File: src/rtl/intersection_pkg.sv
// intersection_pkg: shared definitions for the intersection scheduler.
//   phase_e : controller state; the encoding is also the external phase code.
//   dir_e   : road identifier used to remember which road cleared last.
//   GREEN/YELLOW/RED : lamp encoding driven on l_a / l_b.
package intersection_pkg;

  typedef enum logic [2:0] {
    A_GREEN  = 3'd0,
    A_YELLOW = 3'd1,
    A_CLEAR  = 3'd2,
    B_GREEN  = 3'd3,
    B_YELLOW = 3'd4,
    B_CLEAR  = 3'd5,
    PED_WALK = 3'd6
  } phase_e;

  typedef enum logic {
    DIR_A = 1'b0,
    DIR_B = 1'b1
  } dir_e;

  localparam logic [1:0] GREEN  = 2'd0;
  localparam logic [1:0] YELLOW = 2'd1;
  localparam logic [1:0] RED    = 2'd2;

endpackage

File: src/rtl/intersection_scheduler_if.sv
// intersection_scheduler_if: bundles the demand inputs and lamp outputs.
//   req_a, req_b : vehicle demand per road (levels)
//   req_ped      : pedestrian button (any-length pulse)
//   l_a, l_b     : lamp codes (GREEN/YELLOW/RED)
//   walk         : pedestrian walk lamp
//   ped_ack      : one-cycle pulse on the first walk cycle
//   phase        : current controller state code (debug/observability)
// Signalling: there is no valid/ready pairing here. Every request is sampled
// on each rising clk edge and every output is a registered, Moore-decoded
// level that is valid in every cycle after reset.
// modport master drives the requests (environment); modport slave is the
// scheduler.
interface intersection_scheduler_if;
  logic       req_a;
  logic       req_b;
  logic       req_ped;
  logic [1:0] l_a;
  logic [1:0] l_b;
  logic       walk;
  logic       ped_ack;
  logic [2:0] phase;

  modport master (
    output req_a, req_b, req_ped,
    input  l_a, l_b, walk, ped_ack, phase
  );

  modport slave (
    input  req_a, req_b, req_ped,
    output l_a, l_b, walk, ped_ack, phase
  );
endinterface

File: src/rtl/intersection_scheduler_phase_timer.sv
// phase_timer: TW-bit phase counter. Clears to 0 when clear=1, otherwise
// counts up once per cycle and holds at SAT.
//   clk, reset : clock, synchronous active-high reset (count -> 0)
//   clear      : restart count from 0 on the next edge
//   cnt        : current count
module phase_timer #(
  parameter int TW  = 6,
  parameter int SAT = 31
) (
  input  logic          clk,
  input  logic          reset,
  input  logic          clear,
  output logic [TW-1:0] cnt
);
  localparam logic [TW-1:0] SAT_V = TW'(SAT);

  logic [TW-1:0] cnt_q, cnt_d;

  always_comb begin
    cnt_d = cnt_q;
    if (clear) begin
      cnt_d = '0;
    end else if (cnt_q != SAT_V) begin
      cnt_d = cnt_q + 1'b1;
    end
  end

  always_ff @(posedge clk) begin
    if (reset) cnt_q <= '0;
    else       cnt_q <= cnt_d;
  end

  assign cnt = cnt_q;
endmodule

File: src/rtl/intersection_scheduler.sv
// intersection_scheduler: two-road traffic light controller with a latched
// pedestrian walk phase.
//   clk, reset : clock, synchronous active-high reset
//   bus        : intersection_scheduler_if.slave (requests in, lamps out,
//                phase exposes the FSM state)
// Green dwells at least GREEN_MIN cycles, gaps out early when the own road
// goes idle and someone else waits, and maxes out at GREEN_MAX under
// contention. Yellow, all-red clearance and walk have fixed dwells.
module intersection_scheduler
  import intersection_pkg::*;
#(
  parameter int GREEN_MIN = 8,
  parameter int GREEN_MAX = 32,
  parameter int YELLOW_T  = 3,
  parameter int CLEAR_T   = 2,
  parameter int PED_T     = 6,
  parameter int TW        = 6
) (
  input  logic                     clk,
  input  logic                     reset,
  intersection_scheduler_if.slave  bus
);
  localparam logic [TW-1:0] GMIN_M1 = TW'(GREEN_MIN - 1);
  localparam logic [TW-1:0] GMAX_M1 = TW'(GREEN_MAX - 1);
  localparam logic [TW-1:0] YEL_M1  = TW'(YELLOW_T - 1);
  localparam logic [TW-1:0] CLR_M1  = TW'(CLEAR_T - 1);
  localparam logic [TW-1:0] PED_M1  = TW'(PED_T - 1);

  phase_e        state_q, state_d;
  dir_e          last_dir_q, last_dir_d;
  logic          ped_pending_q, ped_pending_d;
  logic          ped_ack_q, ped_ack_d;
  logic [TW-1:0] cnt;
  logic          enter_walk;
  logic          comp_a, comp_b;

  // The counter restarts on every state change, so cnt is always the number
  // of cycles already spent in the current state (saturating).
  phase_timer #(.TW(TW), .SAT(GREEN_MAX - 1)) u_timer (
    .clk   (clk),
    .reset (reset),
    .clear (state_d != state_q),
    .cnt   (cnt)
  );

  assign comp_a = bus.req_b | ped_pending_q;
  assign comp_b = bus.req_a | ped_pending_q;

  always_comb begin
    state_d    = state_q;
    last_dir_d = last_dir_q;
    case (state_q)
      A_GREEN: begin
        if ((cnt >= GMIN_M1 && comp_a && !bus.req_a) || (cnt == GMAX_M1 && comp_a))
          state_d = A_YELLOW;
      end
      A_YELLOW: if (cnt == YEL_M1) state_d = A_CLEAR;
      A_CLEAR: begin
        last_dir_d = DIR_A;
        if (cnt == CLR_M1) state_d = ped_pending_q ? PED_WALK : B_GREEN;
      end
      B_GREEN: begin
        if ((cnt >= GMIN_M1 && comp_b && !bus.req_b) || (cnt == GMAX_M1 && comp_b))
          state_d = B_YELLOW;
      end
      B_YELLOW: if (cnt == YEL_M1) state_d = B_CLEAR;
      B_CLEAR: begin
        last_dir_d = DIR_B;
        if (cnt == CLR_M1) state_d = ped_pending_q ? PED_WALK : A_GREEN;
      end
      PED_WALK: begin
        // Hand green to the road that did not clear most recently.
        if (cnt == PED_M1) state_d = (last_dir_q == DIR_A) ? B_GREEN : A_GREEN;
      end
      default: state_d = A_GREEN;  // code 7 recovers in one cycle
    endcase
  end

  // Presses on the transition edge and during the first walk cycle belong to
  // the walk being started; later presses queue another walk.
  always_comb begin
    enter_walk    = (state_d == PED_WALK) && (state_q != PED_WALK);
    ped_ack_d     = enter_walk;
    ped_pending_d = ped_pending_q | (bus.req_ped & ~ped_ack_q);
    if (enter_walk) ped_pending_d = 1'b0;
  end

  always_ff @(posedge clk) begin
    if (reset) begin
      state_q       <= A_GREEN;
      last_dir_q    <= DIR_B;
      ped_pending_q <= 1'b0;
      ped_ack_q     <= 1'b0;
    end else begin
      state_q       <= state_d;
      last_dir_q    <= last_dir_d;
      ped_pending_q <= ped_pending_d;
      ped_ack_q     <= ped_ack_d;
    end
  end

  assign bus.l_a     = (state_q == A_GREEN)  ? GREEN :
                       (state_q == A_YELLOW) ? YELLOW : RED;
  assign bus.l_b     = (state_q == B_GREEN)  ? GREEN :
                       (state_q == B_YELLOW) ? YELLOW : RED;
  assign bus.walk    = (state_q == PED_WALK);
  assign bus.ped_ack = ped_ack_q;
  assign bus.phase   = state_q;
endmodule

File: src/flat_wrapper.sv
// flat-port wrapper written by rule: the top's interface ports become plain ports
module intersection_scheduler_flat import intersection_pkg::*;
#(
  parameter int GREEN_MIN = 8,
  parameter int GREEN_MAX = 32,
  parameter int YELLOW_T  = 3,
  parameter int CLEAR_T   = 2,
  parameter int PED_T     = 6,
  parameter int TW        = 6
)
  (clk, reset, bus_req_a, bus_req_b, bus_req_ped, bus_l_a, bus_l_b, bus_walk, bus_ped_ack, bus_phase);
  intersection_scheduler_if bus_i ();
  input  logic clk;
  input  logic reset;
  input wire logic [$bits(bus_i.req_a)-1:0] bus_req_a;
  input wire logic [$bits(bus_i.req_b)-1:0] bus_req_b;
  input wire logic [$bits(bus_i.req_ped)-1:0] bus_req_ped;
  output wire logic [$bits(bus_i.l_a)-1:0] bus_l_a;
  output wire logic [$bits(bus_i.l_b)-1:0] bus_l_b;
  output wire logic [$bits(bus_i.walk)-1:0] bus_walk;
  output wire logic [$bits(bus_i.ped_ack)-1:0] bus_ped_ack;
  output wire logic [$bits(bus_i.phase)-1:0] bus_phase;
  assign bus_i.req_a = bus_req_a;
  assign bus_i.req_b = bus_req_b;
  assign bus_i.req_ped = bus_req_ped;
  assign bus_l_a = bus_i.l_a;
  assign bus_l_b = bus_i.l_b;
  assign bus_walk = bus_i.walk;
  assign bus_ped_ack = bus_i.ped_ack;
  assign bus_phase = bus_i.phase;
  intersection_scheduler #(.GREEN_MIN(GREEN_MIN), .GREEN_MAX(GREEN_MAX), .YELLOW_T(YELLOW_T), .CLEAR_T(CLEAR_T), .PED_T(PED_T), .TW(TW)) u_core (.clk(clk), .reset(reset), .bus(bus_i));
endmodule
File: config.mk
export PLATFORM = ihp-sg13g2
export DESIGN_NAME = intersection_scheduler_flat
export DESIGN_NICKNAME = d
export VERILOG_FILES = /design/src/rtl/intersection_pkg.sv /design/src/rtl/intersection_scheduler_if.sv /design/src/rtl/intersection_scheduler_phase_timer.sv /design/src/rtl/intersection_scheduler.sv /design/src/flat_wrapper.sv
export SDC_FILE = /design/constraint.sdc
export NUM_CORES = 1
export LEC_CHECK = 0
export ABC_AREA = 1
export ABC_CLOCK_PERIOD_IN_PS = 2050
export BUFFER_PORTS_ARGS = -buffer_cell sg13g2_buf_2
export CAP_MARGIN = 20
export CORE_AREA = 20 20 83 86
export DETAILED_ROUTE_END_ITERATION = 12
export DIE_AREA = 0 0 103 106
export GPL_TIMING_DRIVEN = 0
export HOLD_SLACK_MARGIN = 0.03
export PLACE_DENSITY = 0.67
export SLEW_MARGIN = 20
export SYNTH_ARGS = -nofsm -noshare
export SYNTH_HDL_FRONTEND = slang
export SYNTH_SLANG_ARGS = --single-unit
File: constraint.sdc
create_clock -name clk -period 2.05 [get_ports clk]
set_input_delay 0.205 -clock clk [delete_from_list [all_inputs] [get_ports clk]]
set_output_delay 0.205 -clock clk [all_outputs]
set_load 0.01 [all_outputs]
==> qor.txt, run 1 <==
DRT iter0 DRCs - 50
Origin of the critical flop-to-flop path - u_core.bus.phase[0]$_SDFF_PP0_
Final ANT Viol Nets - 0
Num rows - 16
R2r setup slk - 0.68 ns
Via count - 797
CTS root buffer - buf_2
Worst EP required - 2.08 ns
Core Region - 0.00377 mm^2
RR Endpoint - u_core.u_timer.cnt[4]$_SDFFE_PP0P_
Post_cts resized - 0
Post-route cell area - 0.00171 mm^2
Worst R2R Path Depth - 10
RSZ-0062 raised after global routing - no
Tapcells - 0
Lkg Pwr - 135 nW
Max VDD drop - 1420 uV
Sequential area share after synthesis - 0.396
Compound-Gate Fraction of Synth Area - 0.0684
CTS H-tree lvls - 1
Max-fanout violation count - 0
Synthesis-to-layout area growth - 15.1%
Die footprint - 0.0109 mm^2
Gr usage total - 0.0378
Pre-Repair DR Iteration Count - 4
Fin. max-slew vios - 0
Startpoint types - flip-flop
Number of antenna violations at the first check in global routing - 0
Share of cells above drive strength 1 - 0.199
Number of CTS-inserted buffers - 3
CTS tree - done
Residual DRC count - 0
CP peak stage delay - 0.26 ns
Hold Crit Class - input pin to flip-flop
Vias/cell - 5.46
Clk buf depth - 2
Avg Synthesized Cell Area - 12.5 um^2
CTS Sinks - 12
Fin nets - 153
# Post-CTS Setup Buffers - 0
WL/cell - 18.4 um
Setup Skew - 0.00327 ns
Rel. slew slack - 0.875
Final setup viols - 0
WL final - 2690 um
Vias in the first global route - 800
Crit path to - u_core.u_timer.cnt[4]$_SDFFE_PP0P_
Setup TNS - 0 ns
PortBufs - 13
Slew @ Worst Pin - 0.313 ns
Synth Register Bits - 12
Largest net degree at the start of global routing - 8
Largest family of logic cells by synthesized area - simple AND/OR/NAND/NOR gates
Setup crit end kind - flip-flop
Final hold violations - 0
Dpl hpwl - 2190 um
Die width - 103 um
GR Overflow Total - 0
Die Y - 106 um
Power per standard cell area - 251 mW/mm^2
Crit-path cells - inv_1 > nand3_1 > nor2_1 > nor2b_1 > nor2_1 > nor2b_1 > nand3_1 > nand2_1 > nand2_2 > nor3_1
Fmax - 0.731 GHz
# hold bufs at CTS - 0
Final Wtd Congestion - 0.490
Min Tclk post-route - 1.37 ns
Worst setup path category - flip-flop to flip-flop
Post-synthesis mux area share - 0
Initial core utilization - 0.394
Skew-Pair Late Insertion Delay - 0.17 ns
Max-cap violations - 0
Commonest non-fill, non-tap cell in the layout - nand2_1
Crit path max fanout - 6
First-pass GRT wire length - 4510 um
Most frequent cells in the layout - nand2_1 (22), buf_2 (16), inv_1 (14), nor2_1 (14)
Outcome - finished, final reports clean
Clock transition at the registers of the reported paths - 0.07 ns
Worst setup startpoint - u_core.bus.phase[0]$_SDFF_PP0_
Yosys Warn Count - 1
Mapped Area - 0.00149 mm^2
Antenna Cells - 0
DP Area - 0.00168 mm^2
Simple-gate area share of the yosys netlist - 0.468
Crit path DAT - 1.40 ns
Top-Level Pins - 14
Post-Syn Instances - 119
Fin crit share - 0.667
Critical Path Slowest Stage Cell - dfrbpq_1
Xor-xnor portion of the synthesized cell area - 0
Unique masters post-synth - 20
## cells in the mapped netlist
master | instances | share of area
a21oi_1 | 6 | 0.037
a21oi_2 | 1 | 0.0098
a221oi_1 | 1 | 0.0098
and2_1 | 1 | 0.0061
dfrbpq_1 | 12 | 0.40
inv_1 | 14 | 0.051
inv_2 | 1 | 0.0049
inv_4 | 1 | 0.0073
nand2_1 | 22 | 0.11
nand2_2 | 7 | 0.051
nand2b_1 | 4 | 0.024
nand3_1 | 11 | 0.067
nand4_1 | 3 | 0.022
nor2_1 | 14 | 0.068
nor2_2 | 1 | 0.0073
nor2b_1 | 5 | 0.031
nor3_1 | 10 | 0.061
nor3_2 | 2 | 0.022
o21ai_1 | 2 | 0.012
tiehi | 1 | 0.0049
## sequential cells by signal (all words and copies together) (netlist names)
signal and cells:
u_core.bus.ped_ack 1, u_core.ped_pending_q 1, u_core.u_timer.cnt 6, u_core.last_dir_q 1, u_core.bus.phase 3
## metal layers
metal	wire length, um	GRT usage	share of wire	vias to the layer above
Metal4	92	0	0.034	2
Metal5	6	0	0.0022	-
Metal3	1100	0.0504	0.41	20
Metal1	-	-	-	436
Metal2	1490	0.110	0.55	339
## critical path: cells and delay by family (launching register included)
kind	cells	cell delay, ns
and+or+nand+nor	9	0.88
DFF	1	0.26
buffers and inverters	1	0.11
## logic make-up (layout without fill, tap and decap cells)
family	count (synthesis)	after routing
and+or+nand+nor	80	80
AOI/OAI and AO/OA	10	10
DFF	12	12
buffers and inverters	16	32
other	1	12
## worst min-delay path by stage
stage / startpoint / endpoint / slack (ns) / depth (start not counted)
floorplan: reset / u_core.bus.phase[1]$_SDFF_PP0_ / 0.26 / 1
global placement: u_core.last_dir_q$_SDFFE_PP1P_ / u_core.last_dir_q$_SDFFE_PP1P_ / 0.30 / 2
detailed placement: u_core.last_dir_q$_SDFFE_PP1P_ / u_core.last_dir_q$_SDFFE_PP1P_ / 0.32 / 2
CTS: reset / u_core.bus.phase[1]$_SDFF_PP0_ / 0.17 / 2
global route: reset / u_core.bus.phase[1]$_SDFF_PP0_ / 0.16 / 2
finish: reset / u_core.bus.phase[1]$_SDFF_PP0_ / 0.17 / 2
## stage by stage
| stage | setup WS, ns | utilization | cells | total power, mW | hold slack (ns) |
|---|---|---|---|---|---|
| 2_1_floorplan | 0.935 | - | 130 | 0.348 | 0.258 |
| 3_3_place_gp | 0.745 | 0.446 | 143 | 0.356 | 0.303 |
| 3_5_place_dp | 0.740 | 0.446 | 143 | 0.356 | 0.316 |
| 4_1_cts | 0.704 | 0.453 | 146 | 0.430 | 0.166 |
| 5_1_grt | 0.511 | 0.453 | 146 | 0.447 | 0.161 |
| 6_report | 0.682 | 0.453 | 146 | 0.429 | 0.168 |
## power breakdown
group / switching, mW / internal (mW) / total, mW
logic: 0.0176 / 0.0118 / 0.0294
clock network: 0.0494 / 0.0294 / 0.0789
registers: 0.00348 / 0.317 / 0.321
## final cells by class
| cell class | instances | area [um^2] |
|---|---|---|
| Fill cell | 239 | 2060 |
| Multi-Input combinational cell | 90 | 797 |
| Sequential cell | 12 | 588 |
| Timing Repair Buffer | 13 | 118 |
| Inverter | 16 | 94.3 |
| Tie cell | 12 | 87.1 |
| Clock buffer | 3 | 27.2 |
Power figures use the tool's default switching activity.
==> run 2: changes to the inputs <==
- ABC_CLOCK_PERIOD_IN_PS: 2050 -> 1170
- PLACE_DENSITY: 0.67 -> 0.7
- clock period: 2.05 -> 1.17 ns (I/O delays scaled with it)
==> qor.txt, run 2 (synthesis results as in run 1) <==
Rel. slew slack - 0.880 (was 0.875)
Vias/cell - 5.48 (was 5.46)
DP Area - 0.00168 mm^2 (unchanged)
Vias in the first global route - 918 (was 800)
Largest net degree at the start of global routing - 8 (unchanged)
Pre-Repair DR Iteration Count - 4 (unchanged)
Die footprint - 0.0109 mm^2 (unchanged)
Final setup margin - -0.142 ns (was 0.682 ns)
Fin crit share - 1.12 (was 0.667)
Dpl hpwl - 2300 um (was 2190 um)
Max VDD drop - 4240 uV (was 1420 uV)
CTS tree - done (unchanged)
Metal3 Track Usage GR - 0.0563 (was 0.0504)
Metal2 GRT Util - 0.141 (was 0.110)
Failing checks - setup timing
Commonest non-fill, non-tap cell in the layout - buf_1 (was nand2_1)
Final Wtd Congestion - 0.489 (was 0.490)
Metal2 Wirelength - 1970 um (was 1490 um)
Design Power - 0.771 mW (was 0.429 mW)
PortBufs - 13 (unchanged)
Crit path DAT - 1.37 ns (was 1.40 ns)
Via count - 926 (was 797)
Max reg flops - 6 (unchanged)
Number of antenna violations at the first check in global routing - 0 (unchanged)
Post-route cell area - 0.00200 mm^2 (was 0.00171 mm^2)
CTS Sinks - 12 (unchanged)
Max-fanout violation count - 0 (unchanged)
Max-cap violations - 0 (unchanged)
Fin. max-slew vios - 0 (unchanged)
Fin nets - 176 (was 153)
Tapcells - 0 (unchanged)
Outcome - complete, but fails checks (was finished, final reports clean)
Initial core utilization - 0.394 (unchanged)
Final ANT Viol Nets - 0 (unchanged)
Hold Crit Class - input pin to flip-flop (unchanged)
WL final - 3340 um (was 2690 um)
Startpoint types - flip-flop (unchanged)
Gr usage total - 0.0459 (was 0.0378)
Most frequent cells in the layout - buf_1 (21), nand2_1 (19), buf_2 (17), tiehi (12) (was nand2_1 (22), buf_2 (16), inv_1 (14), nor2_1 (14))
DRT iter0 DRCs - 31 (was 50)
CTS root buffer - buf_2 (unchanged)
Fmax - 0.762 GHz (was 0.731 GHz)
Number of CTS-inserted buffers - 3 (unchanged)
Power per standard cell area - 385 mW/mm^2 (was 251 mW/mm^2)
Min Tclk post-route - 1.31 ns (was 1.37 ns)
Clock transition at the registers of the reported paths - 0.07 ns (about the same)
Most used routing layer - Metal2 (unchanged)
First-pass GRT wire length - 5300 um (was 4510 um)
Share of cells above drive strength 1 - 0.343 (was 0.199)
Setup Skew - 0.00195 ns (was 0.00327 ns)
Worst setup path category - flip-flop to flip-flop (unchanged)
Clk buf depth - 2 (unchanged)
Die width - 103 um (unchanged)
Metal4 Usage GRT - 0 (unchanged)
Crit path max fanout - 3 (was 6)
Worst EP required - 1.23 ns (was 2.08 ns)
Setup crit end kind - flip-flop (unchanged)
Num rows - 16 (unchanged)
Metal4 WL - 168 um (was 92 um)
Residual DRC count - 0 (unchanged)
Antenna Cells - 0 (unchanged)
Metal3 Wirelength - 1200 um (was 1100 um)
Synthesis-to-layout area growth - 34.7% (was 15.1%)
GR Overflow Total - 0 (unchanged)
Post-layout util - 0.530 (was 0.453)
Slew @ Worst Pin - 0.301 ns (was 0.313 ns)
Lkg Pwr - 120 nW (was 135 nW)
CTS H-tree lvls - 1 (unchanged)
Skew-Pair Late Insertion Delay - 0.17 ns (about the same)
Hold Worst Slack - 0.0991 ns (was 0.168 ns)
Final setup viols - 10 (was 0)
RSZ-0062 raised after global routing - yes (was no)
Core Region - 0.00377 mm^2 (unchanged)
Setup TNS - -0.965 ns (was 0 ns)
Die Y - 106 um (unchanged)
WL/cell - 19.8 um (was 18.4 um)
Top-Level Pins - 14 (unchanged)
Final hold violations - 0 (unchanged)
==> run 2: changes by cell type in the layout (fill, tap and decap cells not counted), moves of 4 or more <==
cell      change
nor2_1        -4
nor3_2        +6
nor2_2        +4
buf_1        +21
nor3_1        -6
dfrbpq_1      -7
dfrbpq_2      +7
==> run 2: through the flow <==
stage,setup WS (ns),instances
floorplan,0.0546,130
global placement,-0.127,143
detailed placement,-0.128,143
CTS,-0.0838,169
global route,-0.256,169
finish,-0.142,169
==> run 2: power breakdown <==
part | switching, mW | internal [mW]
sequential | 0.00649 | 0.559
clock | 0.0870 | 0.0515
combinational | 0.0379 | 0.0290
total | 0.131 | 0.639
==> run 2: layout make-up <==
| cell class | count | area, um^2 |
|---|---|---|
| fillers | 228 | 1770 |
| multi-input cells | 90 | 884 |
| flip-flops and latches | 12 | 601 |
| repair buffers | 36 | 303 |
| inverters | 16 | 99.8 |
| tie cells | 12 | 87.1 |
| clock buffers | 3 | 27.2 |
==> run 2: worst paths after layout <==
kind	from	end	slack, ns	cells past startpoint
worst max register to register	u_core.u_timer.cnt[1]$_SDFFE_PP0P_	u_core.bus.phase[0]$_SDFF_PP0_	-0.14	11
worst min-delay path	reset	u_core.bus.phase[1]$_SDFF_PP0_	0.1	2
worst max-delay path	u_core.u_timer.cnt[1]$_SDFFE_PP0P_	u_core.bus.phase[0]$_SDFF_PP0_	-0.14	11
worst min register to register	u_core.last_dir_q$_SDFFE_PP1P_	u_core.last_dir_q$_SDFFE_PP1P_	0.33	2
==> run 2: critical path: stages, from the launching register on <==
cell and delay, ns:
dfrbpq_2 0.22, nand2_2 0.07, nor3_2 0.13, nand3_1 0.16, buf_1 0.13, nand2_1 0.04, nand2_1 0.08, nand3_1 0.09
buf_1 0.08, buf_1 0.06, buf_1 0.06, and2_1 0.08
==> run 2: repair_timing <==
item                                    4_1_cts  5_1_grt
resized for setup                            17       11
hold buffers                                  0        0
endpoints found under the setup margin        7       11
setup buffers                                23        4
pin swaps                                    15       17
gates cloned                                  0        0
==> run 2: metal layers <==
metal	vias to the layer above	share of wire
Metal5	-	0
Metal4	0	0.050
Metal1	484	-
Metal2	406	0.59
Metal3	36	0.36
==> run 3: changes to the inputs <==
- GPL_ROUTABILITY_DRIVEN: not set -> 0
- GPL_TIMING_DRIVEN: 0 -> not set
==> qor.txt, run 3 (synthesis results as in run 1) <==
Final ANT Viol Nets - 0 (unchanged)
Most frequent cells in the layout - buf_1 (24), nand2_1 (20), buf_2 (18) (was buf_1 (21), nand2_1 (19), buf_2 (17), tiehi (12))
Clk buf depth - 2 (unchanged)
Fin nets - 179 (was 176)
First-pass GRT wire length - 4940 um (was 5300 um)
Outcome - complete, but fails checks (unchanged)
Max VDD drop - 4380 uV (was 4240 uV)
Die footprint - 0.0109 mm^2 (unchanged)
Slew @ Worst Pin - 0.199 ns (was 0.301 ns)
CTS Sinks - 12 (unchanged)
Share of cells above drive strength 1 - 0.308 (was 0.343)
Metal2 Wirelength - 1700 um (was 1970 um)
R2r setup slk - -0.07 ns (was -0.14 ns)
Gr usage total - 0.0402 (was 0.0459)
Dpl hpwl - 2460 um (was 2300 um)
Beginning of the worst hold path - reset (unchanged)
Max reg flops - 6 (unchanged)
Top-Level Pins - 14 (unchanged)
CTS root buffer - buf_2 (unchanged)
Crit path max fanout - 6 (was 3)
WP buf/inv - 2 (was 4)
Crit-path cells - nor3_2 > buf_1 > inv_2 > nor2_2 > nand2_1 > nand3_1 > nor2b_2 > nand4_1 > nand2_2 > nor3_1 (was nand2_2 > nor3_2 > nand3_1 > buf_1 > nand2_1 > nand2_1 > nand3_1 > buf_1 > buf_1 > buf_1 > and2_1)
Hold Crit Class - input pin to flip-flop (unchanged)
Hold EP - u_core.bus.phase[1]$_SDFF_PP0_ (unchanged)
PortBufs - 13 (unchanged)
Post-layout util - 0.527 (was 0.530)
Worst setup path category - flip-flop to flip-flop (unchanged)
DRT iter0 DRCs - 48 (was 31)
Setup crit end kind - flip-flop (unchanged)
Fin crit share - 1.06 (was 1.12)
Rel. slew slack - 0.921 (was 0.880)
Num rows - 16 (unchanged)
Multi-input logic area - 865 um^2 (was 884 um^2)
Final setup viols - 8 (was 10)
Failing checks - setup timing (unchanged)
Commonest non-fill, non-tap cell in the layout - buf_1 (unchanged)
Vias in the first global route - 919 (was 918)
CP peak stage delay - 0.21 ns (was 0.22 ns)
Worst EP required - 1.20 ns (was 1.23 ns)
Number of CTS-inserted buffers - 3 (unchanged)
Max-cap violations - 0 (unchanged)
Number of antenna violations at the first check in global routing - 0 (unchanged)
Core Region - 0.00377 mm^2 (unchanged)
Setup Skew - 0.00753 ns (was 0.00195 ns)
Final setup margin - -0.0713 ns (was -0.142 ns)
Levels on crit path - 10 (was 11)
Power per standard cell area - 384 mW/mm^2 (was 385 mW/mm^2)
Lkg Pwr - 118 nW (was 120 nW)
Metal3 Wirelength - 1290 um (was 1200 um)
Worst R2R Path Depth - 10 (was 11)
Tapcells - 0 (unchanged)
Initial core utilization - 0.394 (unchanged)
Vias/cell - 5.22 (was 5.48)
Die width - 103 um (unchanged)
RSZ-0062 raised after global routing - yes (unchanged)
Origin of the critical flop-to-flop path - u_core.u_timer.cnt[4]$_SDFFE_PP0P_ (was u_core.u_timer.cnt[1]$_SDFFE_PP0P_)
Clock transition at the registers of the reported paths - 0.07 ns (about the same)
Post-route insts no fill - 172 (was 169)
Via count - 897 (was 926)
Register area - 601 um^2 (unchanged)
WL/cell - 17.7 um (was 19.8 um)
Min Tclk post-route - 1.24 ns (was 1.31 ns)
Final hold violations - 0 (unchanged)
Crit path DAT - 1.27 ns (was 1.37 ns)
Startpoint types - flip-flop (unchanged)
Largest net degree at the start of global routing - 8 (unchanged)
GR Overflow Total - 0 (unchanged)
Max-fanout violation count - 0 (unchanged)
Critical Path Slowest Stage Cell - dfrbpq_2 (unchanged)
CTS tree - done (unchanged)
Synthesis-to-layout area growth - 33.8% (was 34.7%)
Worst setup startpoint - u_core.u_timer.cnt[4]$_SDFFE_PP0P_ (was u_core.u_timer.cnt[1]$_SDFFE_PP0P_)
Metal4 WL - 62 um (was 168 um)
Pre-Repair DR Iteration Count - 4 (unchanged)
Fin. max-slew vios - 0 (unchanged)
CTS H-tree lvls - 1 (unchanged)
Die Y - 106 um (unchanged)
WL final - 3050 um (was 3340 um)
Fmax - 0.806 GHz (was 0.762 GHz)
Fill count - 231 (was 228)
Inst Count DP - 163 (was 143)
Crit path max-delay family - simple AND/OR/NAND/NOR gates (unchanged)
RR Endpoint - u_core.u_timer.cnt[0]$_SDFFE_PP0P_ (was u_core.bus.phase[0]$_SDFF_PP0_)
Hold path depth - 2 (unchanged)
Residual DRC count - 0 (unchanged)
Antenna Cells - 0 (unchanged)
Skew-Pair Late Insertion Delay - 0.17 ns (about the same)
run 3: how the worst max path moves through the flow:
| stage | end | slack, ns |
|---|---|---|
| 5_1_grt | u_core.u_timer.cnt[1]$_SDFFE_PP0P_ | -0.18 |
| 3_3_place_gp | u_core.u_timer.cnt[1]$_SDFFE_PP0P_ | -0.03 |
| 3_5_place_dp | u_core.u_timer.cnt[1]$_SDFFE_PP0P_ | -0.08 |
| 6_report | u_core.u_timer.cnt[0]$_SDFFE_PP0P_ | -0.07 |
| 2_1_floorplan | u_core.u_timer.cnt[0]$_SDFFE_PP0P_ | 0.05 |
| 4_1_cts | u_core.u_timer.cnt[4]$_SDFFE_PP0P_ | -0.07 |
run 3: report_power, final:
part | switching, mW | total (mW) | internal, mW
clock | 0.0818 | 0.133 | 0.0515
sequential | 0.00593 | 0.565 | 0.559
combinational | 0.0377 | 0.0656 | 0.0279
total | 0.125 | 0.764 | 0.638
run 3: repair_timing:
item | CTS | global route
gates resized for setup | 9 | 13
cloned | 0 | 0
setup endpoints to repair | 7 | 11
pin swaps | 6 | 12
setup buffers | 8 | 2
hold buffers | 0 | 0
run 3: per-stage QoR:
step | total power [mW] | cell area [um^2] | hold slack (ns) | setup WS (ns) | setup TNS [ns]
2_1_floorplan | 0.610 | 1570 | 0.170 | 0.0546 | 0
3_3_place_gp | 0.627 | 1830 | 0.271 | -0.0343 | -0.108
3_5_place_dp | 0.628 | 1830 | 0.269 | -0.0798 | -0.352
4_1_cts | 0.764 | 1950 | 0.0781 | -0.0666 | -0.374
5_1_grt | 0.791 | 1990 | 0.0796 | -0.179 | -1.30
6_report | 0.764 | 1990 | 0.0940 | -0.0713 | -0.383
run 3: final cells by class:
| cell class | count | area share |
|---|---|---|
| Multi-Input combinational cell | 90 | 0.435 |
| Sequential cell | 12 | 0.302 |
| Timing Repair Buffer | 39 | 0.156 |
| Inverter | 16 | 0.0493 |
| Tie cell | 12 | 0.0438 |
| Clock buffer | 3 | 0.0137 |
run 3: layer usage:
metal | share of wire | up-vias | global-route usage
Metal4 | 0.020 | 0 | 0
Metal2 | 0.56 | 393 | 0.110
Metal3 | 0.42 | 16 | 0.0586
Metal1 | - | 488 | -
Metal5 | 0 | - | 0
